==> config.mk <==
export PLATFORM = ihp-sg13g2
export DESIGN_NAME = pipeline_hazard_ctrl
export DESIGN_NICKNAME = d
export VERILOG_FILES = /design/src/rtl/pipeline_pkg.sv /design/src/rtl/pipeline_hazard_ctrl_src_decode.sv /design/src/rtl/pipeline_hazard_ctrl.sv
export SDC_FILE = /design/constraint.sdc
export NUM_CORES = 1
export LEC_CHECK = 0
export ABC_CLOCK_PERIOD_IN_PS = 4080
export BUFFER_PORTS_ARGS = -buffer_cell sg13g2_buf_2
export CAP_MARGIN = 25
export CORE_ASPECT_RATIO = 1.5
export CORE_MARGIN = 24
export CORE_UTILIZATION = 40
export DETAILED_ROUTE_END_ITERATION = 16
export PLACE_DENSITY = 0.76
export SLEW_MARGIN = 25
export SYNTH_ARGS = -nofsm -noshare
export SYNTH_HDL_FRONTEND = slang
export SYNTH_HIERARCHICAL = 1
export SYNTH_SLANG_ARGS = --single-unit
==> constraint.sdc <==
create_clock -name clock -period 4.08 [get_ports clock]
set_input_delay 0.612 -clock clock [delete_from_list [all_inputs] [get_ports clock]]
set_output_delay 0.612 -clock clock [all_outputs]
set_load 0.01 [all_outputs]
==> src/rtl/pipeline_pkg.sv <==
// Shared pipeline definitions: opcode/ALU-op encodings, instruction field positions,
// hazard sequencer state enum and small field-extraction helpers.
package pipeline_pkg;

  localparam int unsigned INSTR_W = 32;
  localparam int unsigned OP_W    = 5;
  localparam int unsigned REG_W   = 5;
  localparam int unsigned ALUOP_W = 5;

  localparam int unsigned OP_LSB    = 27;
  localparam int unsigned RD_LSB    = 22;
  localparam int unsigned RS_LSB    = 17;
  localparam int unsigned RT_LSB    = 12;
  localparam int unsigned ALUOP_LSB = 2;

  localparam logic [OP_W-1:0] OP_RTYPE = 5'b00000;
  localparam logic [OP_W-1:0] OP_J     = 5'b00001;
  localparam logic [OP_W-1:0] OP_BNE   = 5'b00010;
  localparam logic [OP_W-1:0] OP_JAL   = 5'b00011;
  localparam logic [OP_W-1:0] OP_JR    = 5'b00100;
  localparam logic [OP_W-1:0] OP_BLT   = 5'b00110;
  localparam logic [OP_W-1:0] OP_SW    = 5'b00111;
  localparam logic [OP_W-1:0] OP_LW    = 5'b01000;
  localparam logic [OP_W-1:0] OP_SETX  = 5'b10101;

  localparam logic [ALUOP_W-1:0] ALUOP_MULT = 5'b00110;
  localparam logic [ALUOP_W-1:0] ALUOP_DIV  = 5'b00111;

  typedef enum logic [0:0] {
    RUN     = 1'b0,
    MD_WAIT = 1'b1
  } md_state_e;

  function automatic logic [OP_W-1:0] get_op(input logic [INSTR_W-1:0] instr);
    return instr[OP_LSB +: OP_W];
  endfunction

  function automatic logic [REG_W-1:0] get_rd(input logic [INSTR_W-1:0] instr);
    return instr[RD_LSB +: REG_W];
  endfunction

  function automatic logic [REG_W-1:0] get_rs(input logic [INSTR_W-1:0] instr);
    return instr[RS_LSB +: REG_W];
  endfunction

  function automatic logic [REG_W-1:0] get_rt(input logic [INSTR_W-1:0] instr);
    return instr[RT_LSB +: REG_W];
  endfunction

  function automatic logic [ALUOP_W-1:0] get_aluop(input logic [INSTR_W-1:0] instr);
    return instr[ALUOP_LSB +: ALUOP_W];
  endfunction

endpackage

==> src/rtl/pipeline_hazard_ctrl_src_decode.sv <==
// Source-register decoder: which registers an instruction reads and their indices.
// Shared by the hazard sequencer and the bypass logic.
module instr_src_decode
  import pipeline_pkg::*;
(
  input  logic [INSTR_W-1:0] instr,
  output logic               src1_vld,
  output logic [REG_W-1:0]   src1,
  output logic               src2_vld,
  output logic [REG_W-1:0]   src2
);

  logic [OP_W-1:0] op;
  logic            unused_imm;

  assign op         = get_op(instr);
  assign unused_imm = ^instr[RT_LSB-1:0];

  // src1 is always rs when anything is read; src2 is rt for R-type, rd for store/branch/jr
  always_comb begin
    src1_vld = 1'b1;
    src1     = get_rs(instr);
    src2_vld = 1'b0;
    src2     = get_rd(instr);
    unique case (op)
      OP_RTYPE: begin
        src2_vld = 1'b1;
        src2     = get_rt(instr);
      end
      OP_SW, OP_BNE, OP_BLT, OP_JR: begin
        src2_vld = 1'b1;
      end
      OP_J, OP_JAL, OP_SETX: begin
        src1_vld = 1'b0;
      end
      default: ;
    endcase
  end

endmodule

==> src/rtl/pipeline_hazard_ctrl.sv <==
// Pipeline hazard sequencer: latch write enables and flush strobes for PC/FD/DX/XM/MW,
// load-use stalls, mult/div front-end freeze with watchdog, and taken-branch squash.
module pipeline_hazard_ctrl
  import pipeline_pkg::*;
#(
  parameter int unsigned MD_MAX_CYCLES = 40,
  parameter int unsigned CNT_W         = 32
) (
  input  logic               clock,
  input  logic               reset,
  input  logic [31:0]        fd_instr,
  input  logic [31:0]        dx_instr,
  input  logic               branch_taken_x,
  input  logic               md_ready,
  output logic               pc_wren,
  output logic               fd_wren,
  output logic               fd_flush,
  output logic               dx_wren,
  output logic               dx_flush,
  output logic               xm_wren,
  output logic               xm_flush,
  output logic               mw_wren,
  output logic               md_start_mult,
  output logic               md_start_div,
  output logic               md_timeout,
  output logic [CNT_W-1:0]   stall_count
);

  localparam int unsigned WD_W = (MD_MAX_CYCLES > 1) ? $clog2(MD_MAX_CYCLES) : 1;
  localparam logic [WD_W-1:0] WD_LIMIT = WD_W'(MD_MAX_CYCLES - 1);

  md_state_e        state_q, state_d;
  logic [WD_W-1:0]  wd_cnt_q, wd_cnt_d;
  logic             guard_q, guard_d;
  logic             timeout_q, timeout_d;
  logic [CNT_W-1:0] stall_cnt_q, stall_cnt_d;

  logic             fd_src1_vld, fd_src2_vld;
  logic [REG_W-1:0] fd_src1, fd_src2;
  logic [OP_W-1:0]  dx_op;
  logic [REG_W-1:0] dx_rd;
  logic [ALUOP_W-1:0] dx_aluop;
  logic             ld_in_x, load_use, mult_in_x, div_in_x, md_in_x;
  logic             unused_dx_bits;

  instr_src_decode u_fd_src (
    .instr    (fd_instr),
    .src1_vld (fd_src1_vld),
    .src1     (fd_src1),
    .src2_vld (fd_src2_vld),
    .src2     (fd_src2)
  );

  assign dx_op          = get_op(dx_instr);
  assign dx_rd          = get_rd(dx_instr);
  assign dx_aluop       = get_aluop(dx_instr);
  assign unused_dx_bits = ^{dx_instr[RD_LSB-1:ALUOP_LSB+ALUOP_W], dx_instr[ALUOP_LSB-1:0]};

  // A load writing r0 can never create a dependency
  assign ld_in_x   = (dx_op == OP_LW) && (dx_rd != '0);
  assign load_use  = ld_in_x && ((fd_src1_vld && (fd_src1 == dx_rd)) ||
                                 (fd_src2_vld && (fd_src2 == dx_rd)));
  assign mult_in_x = (dx_op == OP_RTYPE) && (dx_aluop == ALUOP_MULT);
  assign div_in_x  = (dx_op == OP_RTYPE) && (dx_aluop == ALUOP_DIV);
  assign md_in_x   = mult_in_x || div_in_x;

  always_comb begin
    state_d       = state_q;
    wd_cnt_d      = wd_cnt_q;
    guard_d       = 1'b0;
    timeout_d     = timeout_q;
    stall_cnt_d   = stall_cnt_q;
    pc_wren       = 1'b1;
    fd_wren       = 1'b1;
    fd_flush      = 1'b0;
    dx_wren       = 1'b1;
    dx_flush      = 1'b0;
    xm_wren       = 1'b1;
    xm_flush      = 1'b0;
    mw_wren       = 1'b1;
    md_start_mult = 1'b0;
    md_start_div  = 1'b0;

    unique case (state_q)
      RUN: begin
        if (branch_taken_x) begin
          fd_flush = 1'b1;
          dx_flush = 1'b1;
        end else if (load_use) begin
          pc_wren  = 1'b0;
          fd_wren  = 1'b0;
          dx_flush = 1'b1;
        end else if (md_in_x && !guard_q) begin
          // guard_q blocks a restart while the just-finished mult/div is still visible in DX
          md_start_mult = mult_in_x;
          md_start_div  = div_in_x;
          pc_wren       = 1'b0;
          fd_wren       = 1'b0;
          dx_wren       = 1'b0;
          xm_flush      = 1'b1;
          state_d       = MD_WAIT;
          wd_cnt_d      = '0;
        end
      end
      MD_WAIT: begin
        if (md_ready || (wd_cnt_q == WD_LIMIT)) begin
          state_d = RUN;
          guard_d = 1'b1;
          if (!md_ready) begin
            timeout_d = 1'b1;
          end
        end else begin
          pc_wren  = 1'b0;
          fd_wren  = 1'b0;
          dx_wren  = 1'b0;
          xm_flush = 1'b1;
          wd_cnt_d = wd_cnt_q + WD_W'(1);
        end
      end
      default: state_d = RUN;
    endcase

    if (!pc_wren) begin
      stall_cnt_d = stall_cnt_q + CNT_W'(1);
    end

    // Reset overrides every strobe in the same cycle
    if (!reset) begin
      pc_wren       = 1'b0;
      fd_wren       = 1'b0;
      dx_wren       = 1'b0;
      xm_wren       = 1'b0;
      mw_wren       = 1'b0;
      fd_flush      = 1'b1;
      dx_flush      = 1'b1;
      xm_flush      = 1'b1;
      md_start_mult = 1'b0;
      md_start_div  = 1'b0;
    end
  end

  always_ff @(posedge clock) begin
    if (!reset) begin
      state_q     <= RUN;
      wd_cnt_q    <= '0;
      guard_q     <= 1'b0;
      timeout_q   <= 1'b0;
      stall_cnt_q <= '0;
    end else begin
      state_q     <= state_d;
      wd_cnt_q    <= wd_cnt_d;
      guard_q     <= guard_d;
      timeout_q   <= timeout_d;
      stall_cnt_q <= stall_cnt_d;
    end
  end

  assign md_timeout  = reset & timeout_q;
  assign stall_count = stall_cnt_q;

endmodule

=== Yosys cells after proc, flatten, opt, wreduce, memory -nomap -nowiden ===
Cells that the tools add are included.

* Output and inout port bits: 43
* Logic and storage cells: 88
* Bits in registers: 41
* Input port bits: 68

* Add/sub/neg operators: 2
* Multiplexer cells: 42
* Bitwise logic cells: 3
* Reductions and logical operators: 19
* Eq/ne operators: 17

{| class="wikitable"
|+ Operators by type and width
! kind !! count
|-
| 1-bit two-way mux || 33
|-
| 32-bit by 1-bit adder with 32-bit output (second input constant) || 1
|-
| 5-bit by 3-bit == test with 1-bit output (second input constant) || 5
|-
| 6-bit two-way mux || 4
|-
| 6-bit one-hot mux with 2 select lines || 1
|-
| 5-bit by 2-bit == test with 1-bit output (second input constant) || 2
|-
| 5-bit == test || 2
|-
| 5-bit zero test || 2
|-
| 2-bit != test (second input constant) || 4
|-
| 1-bit logical AND || 7
|-
| 6-bit by 1-bit adder with 6-bit output (second input constant) || 1
|-
| 6-bit == test (second input constant) || 1
|-
| 1-bit one-hot mux with 2 select lines || 3
|-
| 5-bit by 1-bit == test with 1-bit output (second input constant) || 1
|-
| 5-bit by 4-bit == test with 1-bit output (second input constant) || 1
|-
| 5-bit == test (second input constant) || 1
|-
| 5-bit two-way mux || 1
|-
| 5-bit nonzero test || 1
|-
| 5-bit OR reduction || 1
|-
| 4-bit AND reduction || 1
|-
| 1-bit logical OR || 3
|-
| 3-bit AND reduction || 1
|-
| 3-bit OR reduction || 1
|-
| 1-bit inverter || 2
|-
| other kinds (3) || 3
|}

=== Logic depth before layout (Yosys ltp) ===
Gate-level depths: netlist of the first run.

* Depth after elaboration: 10
* Gate-level depth with buffers: 13
* Gate-level depth less buffers: 10

=== Cells and area by module ===
Netlist of the first run, hierarchy kept.

{| class="wikitable"
|+ Modules (own cells, without submodules)
! module !! seq. area each (um^2) !! cells an instance !! area each (um^2) !! times used
|-
| pipeline_hazard_ctrl || 2,008.5 || 291 || 4,555.8 || 1
|-
| instr_src_decode || 0.0 || 17 || 208.7 || 1
|}

=== Least setup slack after synthesis of the first run ===
No wires, ideal clock.

* Path type: input to output
* Start point: input port fd_instr[31]
* End point: output port pc_wren
* Cell stages on the path: 10
* Buffers on the path: 2
* Arrival: 1.985 ns
* Setup slack: 1.483 ns
* Data required time: 3.468 ns
* Cell sequence: or2_1 > nor4_2 > mux2_1 > xor2_1 > nor4_1 > a22oi_1 > or3_2 > buf_8 > nor2b_1 > buf_1

* Cells in the longest elaborated chain, start to end: 10
* Elaborated cells on any way between the ends: 22
* Classes of those cells: eq/ne (8); mux (7); reduce/logical (7)

{| class="wikitable"
|+ RTL lines
! item !! line !! text
|-
| from (decl) || pipeline_hazard_ctrl.sv:11 || <nowiki>input logic [31:0] fd_instr,</nowiki>
|-
| 5-bit zero test || pipeline_hazard_ctrl_src_decode.sv:25 || <nowiki>unique case (op)</nowiki>
|-
| 5-bit two-way mux || pipeline_hazard_ctrl_src_decode.sv:25 ||
|-
| named net fd_src2[0] || pipeline_hazard_ctrl.sv:39 || <nowiki>logic [REG_W-1:0] fd_src1, fd_src2;</nowiki>
|-
| 5-bit == test || pipeline_hazard_ctrl.sv:62 || <nowiki>(fd_src2_vld && (fd_src2 == dx_rd)));</nowiki>
|-
| 1-bit logical AND || pipeline_hazard_ctrl.sv:62 ||
|-
| 1-bit logical OR || pipeline_hazard_ctrl.sv:61 || <nowiki>assign load_use = ld_in_x && ((fd_src1_vld && (fd_src1 == dx_rd)) ||</nowiki>
|-
| 1-bit logical AND || pipeline_hazard_ctrl.sv:61 ||
|-
| 1-bit two-way mux (2 in series) || -- ||
|-
| 1-bit one-hot mux with 2 select lines || -- ||
|-
| 1-bit two-way mux || -- ||
|-
| to (decl) || pipeline_hazard_ctrl.sv:15 || <nowiki>output logic pc_wren,</nowiki>
|}

The timed path passes the listed nets, and every way through them passes these cells.

=== Worst setup path in the final report of the first run ===
* Start point: input port fd_instr[31]
* End point: output port fd_wren

* Cells in the longest elaborated chain, start to end: 10
* Elaborated cells on any way between the ends: 22
* Classes of those cells: eq/ne (8); mux (7); reduce/logical (7)

{| class="wikitable"
|+ RTL lines
! item !! line !! text
|-
| 5-bit zero test || pipeline_hazard_ctrl_src_decode.sv:25 ||
|-
| 5-bit two-way mux || pipeline_hazard_ctrl_src_decode.sv:25 ||
|-
| named net fd_src2[0] || pipeline_hazard_ctrl.sv:39 ||
|-
| 5-bit == test || pipeline_hazard_ctrl.sv:62 ||
|-
| 1-bit logical AND || pipeline_hazard_ctrl.sv:62 ||
|-
| 1-bit logical OR || pipeline_hazard_ctrl.sv:61 ||
|-
| 1-bit logical AND || pipeline_hazard_ctrl.sv:61 ||
|-
| 1-bit two-way mux || pipeline_hazard_ctrl.sv:89 || <nowiki>end else if (load_use) begin</nowiki>
|-
| 1-bit two-way mux || pipeline_hazard_ctrl.sv:86 || <nowiki>if (branch_taken_x) begin</nowiki>
|-
| 1-bit one-hot mux with 2 select lines || pipeline_hazard_ctrl.sv:84 || <nowiki>unique case (state_q)</nowiki>
|-
| 1-bit two-way mux || pipeline_hazard_ctrl.sv:128 || <nowiki>if (!reset) begin</nowiki>
|-
| to (decl) || pipeline_hazard_ctrl.sv:16 || <nowiki>output logic fd_wren,</nowiki>
|}

The timed path passes the listed nets, and every way through them passes these cells.

==> metrics.txt, run 1 <==
status=complete, no violations; worst min-delay path category=reg2reg; number of max-cap violations=0; clock slew at reported path FFs=0.04 ns; filler instances=682; reg2reg setup slack=2.15 ns; main combinational cell family by area after synthesis=simple AND/OR/NAND/NOR gates; power density of the placed cells=132 nW/um^2; peak supply drop=1.57 mV; Placed Area=5660 sq um; number of H-tree levels=3; total routed wirelength=10400 um; post-synthesis average cell area=15.5 sq um; Hold Path Cell Cnt=2; weighted congestion reported at the end of routability-driven placement=0.591; final design instance area without fill=5830 sq um; hold-fix buffer count after cts=0; Final period util=68.2%; largest net degree at the start of global routing=9; CORE AREA=11400 sq um; Hold Crit Endpoint=wd_cnt_q[5]; cells along the critical path=buf_2, or2_1, nor4_2, mux2_1, xor2_1, nor4_1, a22oi_1, or3_2, nor2b_1, buf_2; Final Worst Setup Slack=1.30 ns; post-synthesis compound-gate area fraction=11.3%; final worst path period need=2.78 ns; mean number of vias per cell=5.64; first drt pass iteration count=4; main area contributors after synthesis=dfrbpq_1 42%, a21oi_1 5.3%, nor2_1 5.2%; DRC viols=0; starting utilization of the core area=41.7%; WS Path Type=in2out; clock tree from TritonCTS=built; count of buffer and inverter cells on the critical path=2; Die X-Extent=137 um; number of max-fanout violations in the final report=0; initial antenna violation count=0; height of the die=182 um; post-synthesis share of cell area spent on and, or, nand and nor gates=29.6%; number of cell rows=34; # port buffers=81; RSZ-0062 raised after global routing=false; wire length of the first global-routing pass=16300 um; number of buffers added by the clock tree synthesis step=9; critical path launch point type=input port; cell at the slowest stage of the critical path=nor4_2; cell area after synthesis=4760 sq um; Achievable Freq=359 MHz; slowest stage delay, CP=0.25 ns; ratio of cells with drive above 1 in the final layout=23.3%; Root Buffer=buf_4; via count of the routed design=2472; net count reported at finish=501; Antenna diodes=0; clock skew=0.00374 ns; floorplan die area=24900 sq um; highest fanout seen on the critical path=5; number of failing hold endpoints at the final stage=0; worst min-delay path startpoint=wd_cnt_q[5]; Max clock buf depth=2; HPWL after detailed placement=8540 um; distinct cell type count after synthesis=36; parity-gate share of the synthesized area counting xor and xnor cells=5.79%; worst endpoint data arrival time=2.17 ns; final setup TNS=0 ns; grt ovf=0; vias in the first global route=2532; area taken by flip-flops and latches=2010 sq um; number of setup buffers added after CTS=0; sequential area share after synthesis=42.2%; static leakage power=372 nW; Setup Slack @ Placement=1.13 ns; clock sink total=41; endpoint kind of the worst setup timing path=primary output; number of warnings issued by yosys=4; Tap Cells=0; global routing usage summed across all routing layers=5.72%; leading register cell type out of synthesis=dfrbpq_1; cell type with the highest occurrence count on the critical path=buf_2; cell type with the highest aggregate area in the netlist=dfrbpq_1; slew at the pin with the worst max-slew slack=0.306 ns; FF-to-FF path depth=9; drt wl/cell=23.8 um; number of register bits inferred by synthesis=41; number of setup violations in the final report=0; PostCTS Resize Cnt=0; count of nets left with antenna violations after detail routing=0; top cell type's share of synthesized area=42.2%; DR iter-0 viols=116; critical path's top delay family=simple AND/OR/NAND/NOR gates; final slew viol count=0; Max-slew headroom=87.8%; clock network latency to the later pin of the worst-skew pair=0.23 ns; number of I/O pins=111; hold slack final=0.328 ns; critical path required time=3.47 ns; share of synthesized area spent on multiplexers=4.57%; Syn Inst Count=308; area growth from synthesis to final layout=22.4%; multi-input logic area=2440 sq um; end of the worst register-to-register path=stall_count[11]; startpoint of the most critical register-to-register path=wd_cnt_q[0]
## worst max-delay path by stage
stage	slack [ns]	end	start	cells past startpoint
floorplan	1.48	pc_wren	fd_instr[31]	10
global placement	1.19	stall_count[11]	fd_instr[31]	13
detailed placement	1.13	stall_count[11]	fd_instr[31]	13
CTS	1.31	fd_wren	fd_instr[31]	10
global route	1.25	fd_wren	fd_instr[31]	10
finish	1.30	fd_wren	fd_instr[31]	10
## state kept, by name, indices dropped and copies added (netlist names)
register / cells
stall_count: 32
guard_q: 1
timeout_q: 1
wd_cnt_q: 6
state_q: 1
## stage by stage
stage / power, W / utilization [%] / std cells
global placement: 0.000591 / 49.6 / 422
detailed placement: 0.000592 / 49.6 / 422
CTS: 0.000775 / 51.1 / 438
floorplan: 0.000572 / - / 348
global route: 0.000795 / 51.1 / 438
finish: 0.000768 / 51.1 / 438
## worst min-delay path, stage by stage (launching register included)
cell	delay, ns
dfrbpq_1	0.19
a21oi_1	0.07
nor2_1	0.03
## cells by family (layout without fill, tap and decap cells)
kind of cell | after synthesis | in the layout
buffers and inverters | 35 | 125
DFF | 41 | 41
AOI/OAI and AO/OA | 56 | 56
and+or+nand+nor | 144 | 144
xor gates and xnor gates | 19 | 19
muxes | 12 | 12
other | 1 | 41
## cells in the mapped netlist (2+ instances only)
master and n:
nand3b_1 7, nand3_1 9, and3_1 2, or4_1 4
and2_1 16, nor2b_1 2, nor2_1 34, o21ai_1 18
nor4_2 2, nor3_2 3, nor4_1 2, xor2_1 8
nor3_1 7, mux2_1 12, a21o_1 5, nand2_2 2
buf_1 17, nand2_1 17, or2_1 5, nand4_1 12
or3_2 2, buf_8 2, and4_1 4, nand2b_1 4
inv_1 14, a22oi_1 4, a21oi_1 28, xnor2_1 11
or3_1 8, dfrbpq_1 41
## metal layers
layer / vias to the layer above / share of wire [%] / wire (um) / GRT usage (%)
Metal4: 0 / 1.6 / 168 / 0
Metal1: 1306 / - / - / -
Metal2: 1130 / 55 / 5710 / 14.7
Metal5: - / 0 / 0 / 0
Metal3: 36 / 44 / 4530 / 8.85
## layout make-up
cell class	count	area share, %
clock buffers	9	2.24
multi-input cells	231	41.9
clock inverters	7	0.654
repair buffers	95	14.3
flip-flops and latches	41	34.5
tie cells	41	5.10
inverters	14	1.31
## power by group
part | switching, W | internal (W)
combinational | 0.0000236 | 0.0000203
sequential | 0.0000000298 | 0.000542
clock | 0.0000956 | 0.0000862
## cells in the final DEF, fill, tap and decap left out, drive strengths merged, types with 5 or more instances in the layout
cell	n
mux2	12
xor2	8
nand4	12
a21oi	29
nor2	35
tiehi	41
nand2	19
or2	6
nand3	9
and2	16
xnor2	11
inv	21
nand3b	7
or3	10
buf	104
dfrbpq	41
o21ai	18
nor3	10
a21o	5
No activity file was read; power rests on OpenSTA's default activity.
==> run 2: changes to the inputs <==
ABC_AREA = 1   (was unset)
ABC_CLOCK_PERIOD_IN_PS = 2700   (was 4080)
PLACE_DENSITY = 0.77   (was 0.76)
clock period = 2.7 ns   (was 4.08 ns; I/O delays follow)
==> run 2 against run 1 <==
- highest routed layer unchanged
- count of clock-buffer cells in the layout is the same
- die area decreased by 4.3%
- non-clock buffer count is 8 lower
- first-iteration DRC count is 8.6% higher
- clock power increased by 51%
- flip-flop and latch count is the same
- synthesized cell count is 9.7% higher
- total power grew 52%
- combinational power is 63% higher
- critical path depth rose by 6
==> metrics.txt, run 2 <==
clock sink total=41; drt wl/cell=20.8 um; mean number of vias per cell=4.96; Final period util=81.9%; Hold Path Cell Cnt=2; number of max-cap violations=0; Crit. path cell count=16; worst endpoint data arrival time=2.32 ns; Die X-Extent=134 um; number of register bits inferred by synthesis=41; cells along the critical path=buf_2, nor3_1, nand3_1, nand2_1, xnor2_1, nand2_1, nor2b_1, nand2_1, nand2_1, nand3_1, nand2_2, nand4_1, nor4_2, nand3_1, nand2b_2, nor2b_2; top library cells by usage in the layout, fill and taps aside=81 x buf_2, 62 x nand2_1, 57 x inv_1, 46 x nor2_1; endpoint kind of the worst setup timing path=flip-flop; number of cell rows=33; Syn Inst Count=338; cell area after synthesis=4470 sq um; Sw Ratio=15.8%; floorplan die area=23800 sq um; post-synthesis average cell area=13.2 sq um; hold-fix buffer count after cts=0; most frequent standard cell in the layout excluding fill and tap cells=buf_2; starting utilization of the core area=41.7%; P_sw=0.000185 W; DR iter-0 viols=126; number of buffers added by the clock tree synthesis step=9; number of setup violations in the final report=0; status=complete, no violations; clock tree from TritonCTS=built; critical path launch point type=input port; cell at the slowest stage of the critical path=nor3_1; ratio of cells with drive above 1 in the final layout=22.4%; clock skew=0.00612 ns; Placed Area=5430 sq um; hold slack final=0.309 ns; Antenna diodes=0; FF-to-FF path depth=9; total routed wirelength=9760 um; sequential area share after synthesis=44.9%; vias in the first global route=2309; register share of total power=70.3%; final worst path period need=2.21 ns; distinct cell type count after synthesis=29; filler instances=682; Tap Cells=0; internal power consumption=0.000980 W; count of buffer and inverter cells on the critical path=1; clock slew at reported path FFs=0.05 ns; critical path required time=2.81 ns; main area contributors after synthesis=dfrbpq_1 45%, nand2_1 10%, nor2_1 7.5%; Max clock buf depth=2; final design instance area without fill=5600 sq um; number of setup buffers added after CTS=0; worst min-delay path category=reg2reg; proportion of power drawn by combinational gates=6.1%; via count of the routed design=2325; # port buffers=81; number of H-tree levels=3; slowest stage delay, CP=0.29 ns; clock network latency to the later pin of the worst-skew pair=0.23 ns; height of the die=178 um; WS Path Type=in2reg; area growth from synthesis to final layout=25.2%; grt ovf=0; most numerous cell types in the synthesized netlist=62 x nand2_1, 50 x inv_1, 46 x nor2_1; power density of the placed cells=208 nW/um^2; net count reported at finish=532; Max-slew headroom=87.0%; leading register cell type out of synthesis=dfrbpq_1; highest fanout seen on the critical path=6; final slew viol count=0; Root Buffer=buf_4; largest net degree at the start of global routing=9; RSZ-0062 raised after global routing=false; PostCTS Resize Cnt=0; final setup TNS=0 ns; peak supply drop=2.98 mV; CORE AREA=10700 sq um; Achievable Freq=452 MHz; share of power burned in the clock network=23.6%; DRC viols=0; wire length of the first global-routing pass=15300 um; cell with the most instances after synthesis=nand2_1; Final Core Density=52.2%; cell type with the highest occurrence count on the critical path=nand2_1; top cell type's share of synthesized area=44.9%; count of nets left with antenna violations after detail routing=0; initial antenna violation count=0; global routing usage summed across all routing layers=5.86%; slew at the pin with the worst max-slew slack=0.325 ns; weighted congestion reported at the end of routability-driven placement=0.534; number of max-fanout violations in the final report=0; number of failing hold endpoints at the final stage=0; first drt pass iteration count=4; max reg flops=32; cell type with the highest aggregate area in the netlist=dfrbpq_1; critical path's top delay family=simple AND/OR/NAND/NOR gates; HPWL after detailed placement=8290 um; static leakage power=331 nW; number of I/O pins=111; number of warnings issued by yosys=4
[run 2: cell types whose count changed after synthesis, moves of 12 or more]
cell / delta
mux2_1: -12
and2_1: -14
inv_1: +36
a21oi_1: -14
nand2_1: +45
nor3_1: +23
nor2_1: +12
[run 2: power by group through the flow]
stage               clock network, W  registers [W]  logic [W]
finish                      0.000275       0.000819  0.0000714
global route                0.000311       0.000817  0.0000817
floorplan                          0       0.000830  0.0000387
detailed placement                 0       0.000830  0.0000705
global placement                   0       0.000830  0.0000687
CTS                         0.000286       0.000818  0.0000705
[run 2: cell type report]
class / instances / area (sq um) / share of cell area [%]
tie: 41 / 298 / 5.31
timing repair buffer: 87 / 778 / 13.9
inverter: 51 / 279 / 4.99
multi-input combinational: 233 / 2070 / 36.9
clock inverter: 7 / 38.1 / 0.680
sequential: 41 / 2010 / 35.9
clock buffer: 9 / 131 / 2.33
[run 2: path summary, 6_finish.rpt]
| kind | startpoint | to | slack (ns) |
|---|---|---|---|
| max | fd_instr[28] | stall_count[29] | 0.49 |
| min | stall_count[31] | stall_count[31] | 0.31 |
| max reg2reg | stall_count[0] | stall_count[29] | 0.90 |
| min reg2reg | stall_count[31] | stall_count[31] | 0.31 |
[run 2: logic make-up (layout without fill, tap and decap cells)]
kind of cell | Yosys count | in the layout | share of synthesized area, %
and+or+nand+nor | 199 | 199 | 38.0
other | 1 | 41 | 0.162
DFF | 41 | 41 | 44.9
buffers and inverters | 63 | 154 | 8.72
xor gates and xnor gates | 10 | 10 | 3.25
AOI/OAI and AO/OA | 24 | 24 | 4.99
[run 2: worst min-delay path: stages, from the launching register on]
cell	delay, ns
dfrbpq_1	0.18
inv_1	0.04
a21oi_1	0.05
[run 2: layer usage]
| layer | global-route usage, % | vias to the layer above | routed length [um] |
|---|---|---|---|
| Metal4 | 0 | 0 | 92 |
| Metal3 | 7.56 | 28 | 3460 |
| Metal5 | 0 | - | 0 |
| Metal2 | 17.0 | 980 | 6200 |
| Metal1 | - | 1317 | - |
[run 2: stage by stage]
stage	cells	total power [W]	worst slack, ns
6_report	469	0.00117	0.488
2_1_floorplan	378	0.000868	0.674
4_1_cts	469	0.00117	0.494
3_5_place_dp	453	0.000900	0.258
5_1_grt	469	0.00121	0.199
3_3_place_gp	453	0.000898	0.329
==> run 3: changes to the inputs <==
ABC_CLOCK_PERIOD_IN_PS = 1990   (was 2700)
PLACE_DENSITY = 0.8   (was 0.77)
clock period = 1.99 ns   (was 2.7 ns; I/O delays follow)
==> run 3 against run 2 <==
- cell area grew 4.3%
- worst hold slack worse by 0.011 ns
- sequential power rose by 36%
- final cell count is 6.2% higher
- register-to-register slack worse by 0.51 ns
- sequential share of layout area is 1.5 points lower
- non-clock buffer count increased by 29
- die area stayed put
- via count rose by 3.9%
- clock skew increased by 0.0022 ns
- flip-flop and latch count stayed put
==> metrics.txt, run 3 (synthesized netlist as in run 2, its figures left out) <==
worst min-delay path category=reg2reg; initial antenna violation count=0; status=complete, no violations; clock network latency to the later pin of the worst-skew pair=0.23 ns; cell at the slowest stage of the critical path=buf_2; vias in the first global route=2478; via count of the routed design=2415; number of max-cap violations=0; critical path's top delay family=simple AND/OR/NAND/NOR gates; critical path launch point type=input port; cells along the critical path=buf_2, buf_1, inv_1, nor2_2, nand3_1, o21ai_1, inv_1, a21oi_1, nand2_1, nor2b_1, nand2_1, nand2_1, nand3_1, nand2_2, buf_1, nand4_1, buf_2, nor4_2, buf_2, nand4_1, nand2_1, nor2b_2; # port buffers=81; hold-fix buffer count after cts=0; worst endpoint data arrival time=1.94 ns; final worst path period need=1.83 ns; area taken by flip-flops and latches=2010 sq um; starting utilization of the core area=41.7%; clock skew=0.00831 ns; Die X-Extent=134 um; reg2reg setup slack=0.39 ns; floorplan die area=23800 sq um; number of max-fanout violations in the final report=0; post-route insts no fill=498; Root Buffer=buf_4; number of buffers added by the clock tree synthesis step=9; WS Path Type=in2reg; peak supply drop=3.04 mV; area growth from synthesis to final layout=30.5%; CP startpoint=fd_instr[29]; net count reported at finish=561; CORE AREA=10700 sq um; global routing usage summed across all routing layers=5.90%; most frequent standard cell in the layout excluding fill and tap cells=buf_2; length of routed Metal4 wiring=130 um; filler instances=649; number of failing hold endpoints at the final stage=0; largest net degree at the start of global routing=9; Metal2 layer wirelength in the final routing=6140 um; wire length of the first global-routing pass=15800 um; count of buffer and inverter cells on the critical path=7; mean number of vias per cell=4.85; DRC viols=0; DR iter-0 viols=100; slowest stage delay, CP=0.13 ns; top library cells by usage in the layout, fill and taps aside=85 x buf_2, 61 x nand2_1, 57 x inv_1, 45 x nor2_1; multi-input logic area=2080 sq um; first drt pass iteration count=4; height of the die=178 um; Metal3 wire length=3660 um; total design power=0.00158 W; cell type with the highest occurrence count on the critical path=nand2_1; number of I/O pins=111; startpoint of the most critical register-to-register path=stall_count[2]; Max-slew headroom=87.7%; slew at the pin with the worst max-slew slack=0.308 ns; number of H-tree levels=3; Tap Cells=0; highest fanout seen on the critical path=4; Antenna diodes=0; drt wl/cell=19.9 um; clock tree from TritonCTS=built; clock slew at reported path FFs=0.04 ns; max reg flops=32; endpoint kind of the worst setup timing path=flip-flop; HPWL after detailed placement=8450 um; number of setup violations in the final report=0; final slew viol count=0; Final period util=91.7%; number of cell rows=33; grt ovf=0; worst min-delay path startpoint=stall_count[30]; critical path required time=2.11 ns; Max clock buf depth=2; Achievable Freq=548 MHz; final setup TNS=0 ns; count of nets left with antenna violations after detail routing=0; weighted congestion reported at the end of routability-driven placement=0.563; RSZ-0062 raised after global routing=false; clock sink total=41; total routed wirelength=9930 um; power density of the placed cells=271 nW/um^2; static leakage power=324 nW; number of placed instances, taps included=479; ratio of cells with drive above 1 in the final layout=22.7%
==> run 3: timing repair <==
action / CTS / global route
endpoints found under the setup margin: 0 / 8
gates resized for setup: 0 / 3
setup buffers: 0 / 3
hold endpoints to repair: 0 / 0
==> run 3: final cells by class <==
| type | instances | area share [%] |
|---|---|---|
| clock buffer | 9 | 2.24 |
| timing repair buffer | 116 | 17.2 |
| multi-input combinational | 233 | 35.6 |
| sequential | 41 | 34.4 |
| clock inverter | 7 | 0.653 |
| inverter | 51 | 4.79 |
| tie | 41 | 5.10 |
==> run 3: worst register-to-register path: cells and delay by family, from the launching register on <==
kind / cells / stage delay (ns)
buffers and inverters: 3 / 0.28
flip-flops: 1 / 0.21
AND/OR/NAND/NOR: 8 / 0.99
==> run 3: through the flow <==
step	hold WS [ns]	util (%)	setup slack, ns	area [sq um]
floorplan	0.281	-	0.0704	4760
detailed placement	0.288	52.6	-0.0875	5630
global route	0.308	54.5	0.00371	5840
global placement	0.287	52.6	-0.0256	5630
finish	0.299	54.5	0.164	5840
CTS	0.300	54.1	0.142	5800
==> run 3: routing by layer <==
| metal | track usage (%) | vias to the layer above | part of all wire, % |
|---|---|---|---|
| Metal1 | - | 1374 | - |
| Metal2 | 16.9 | 1010 | 62 |
| Metal3 | 7.75 | 31 | 37 |
| Metal4 | 0 | 0 | 1.3 |
| Metal5 | 0 | - | 0 |
==> run 3: final timing paths <==
path	to	cells after the start
worst max-delay path	stall_count[29]	22
worst min-delay path	stall_count[30]	2
worst max register to register	stall_count[29]	11
worst min register to register	stall_count[30]	2
==> run 3: power breakdown <==
group	switching (W)	internal, W	total, W
Sequential	0.0000000436	0.00111	0.00111
Clock	0.000194	0.000177	0.000370
Combinational	0.0000564	0.0000459	0.000102
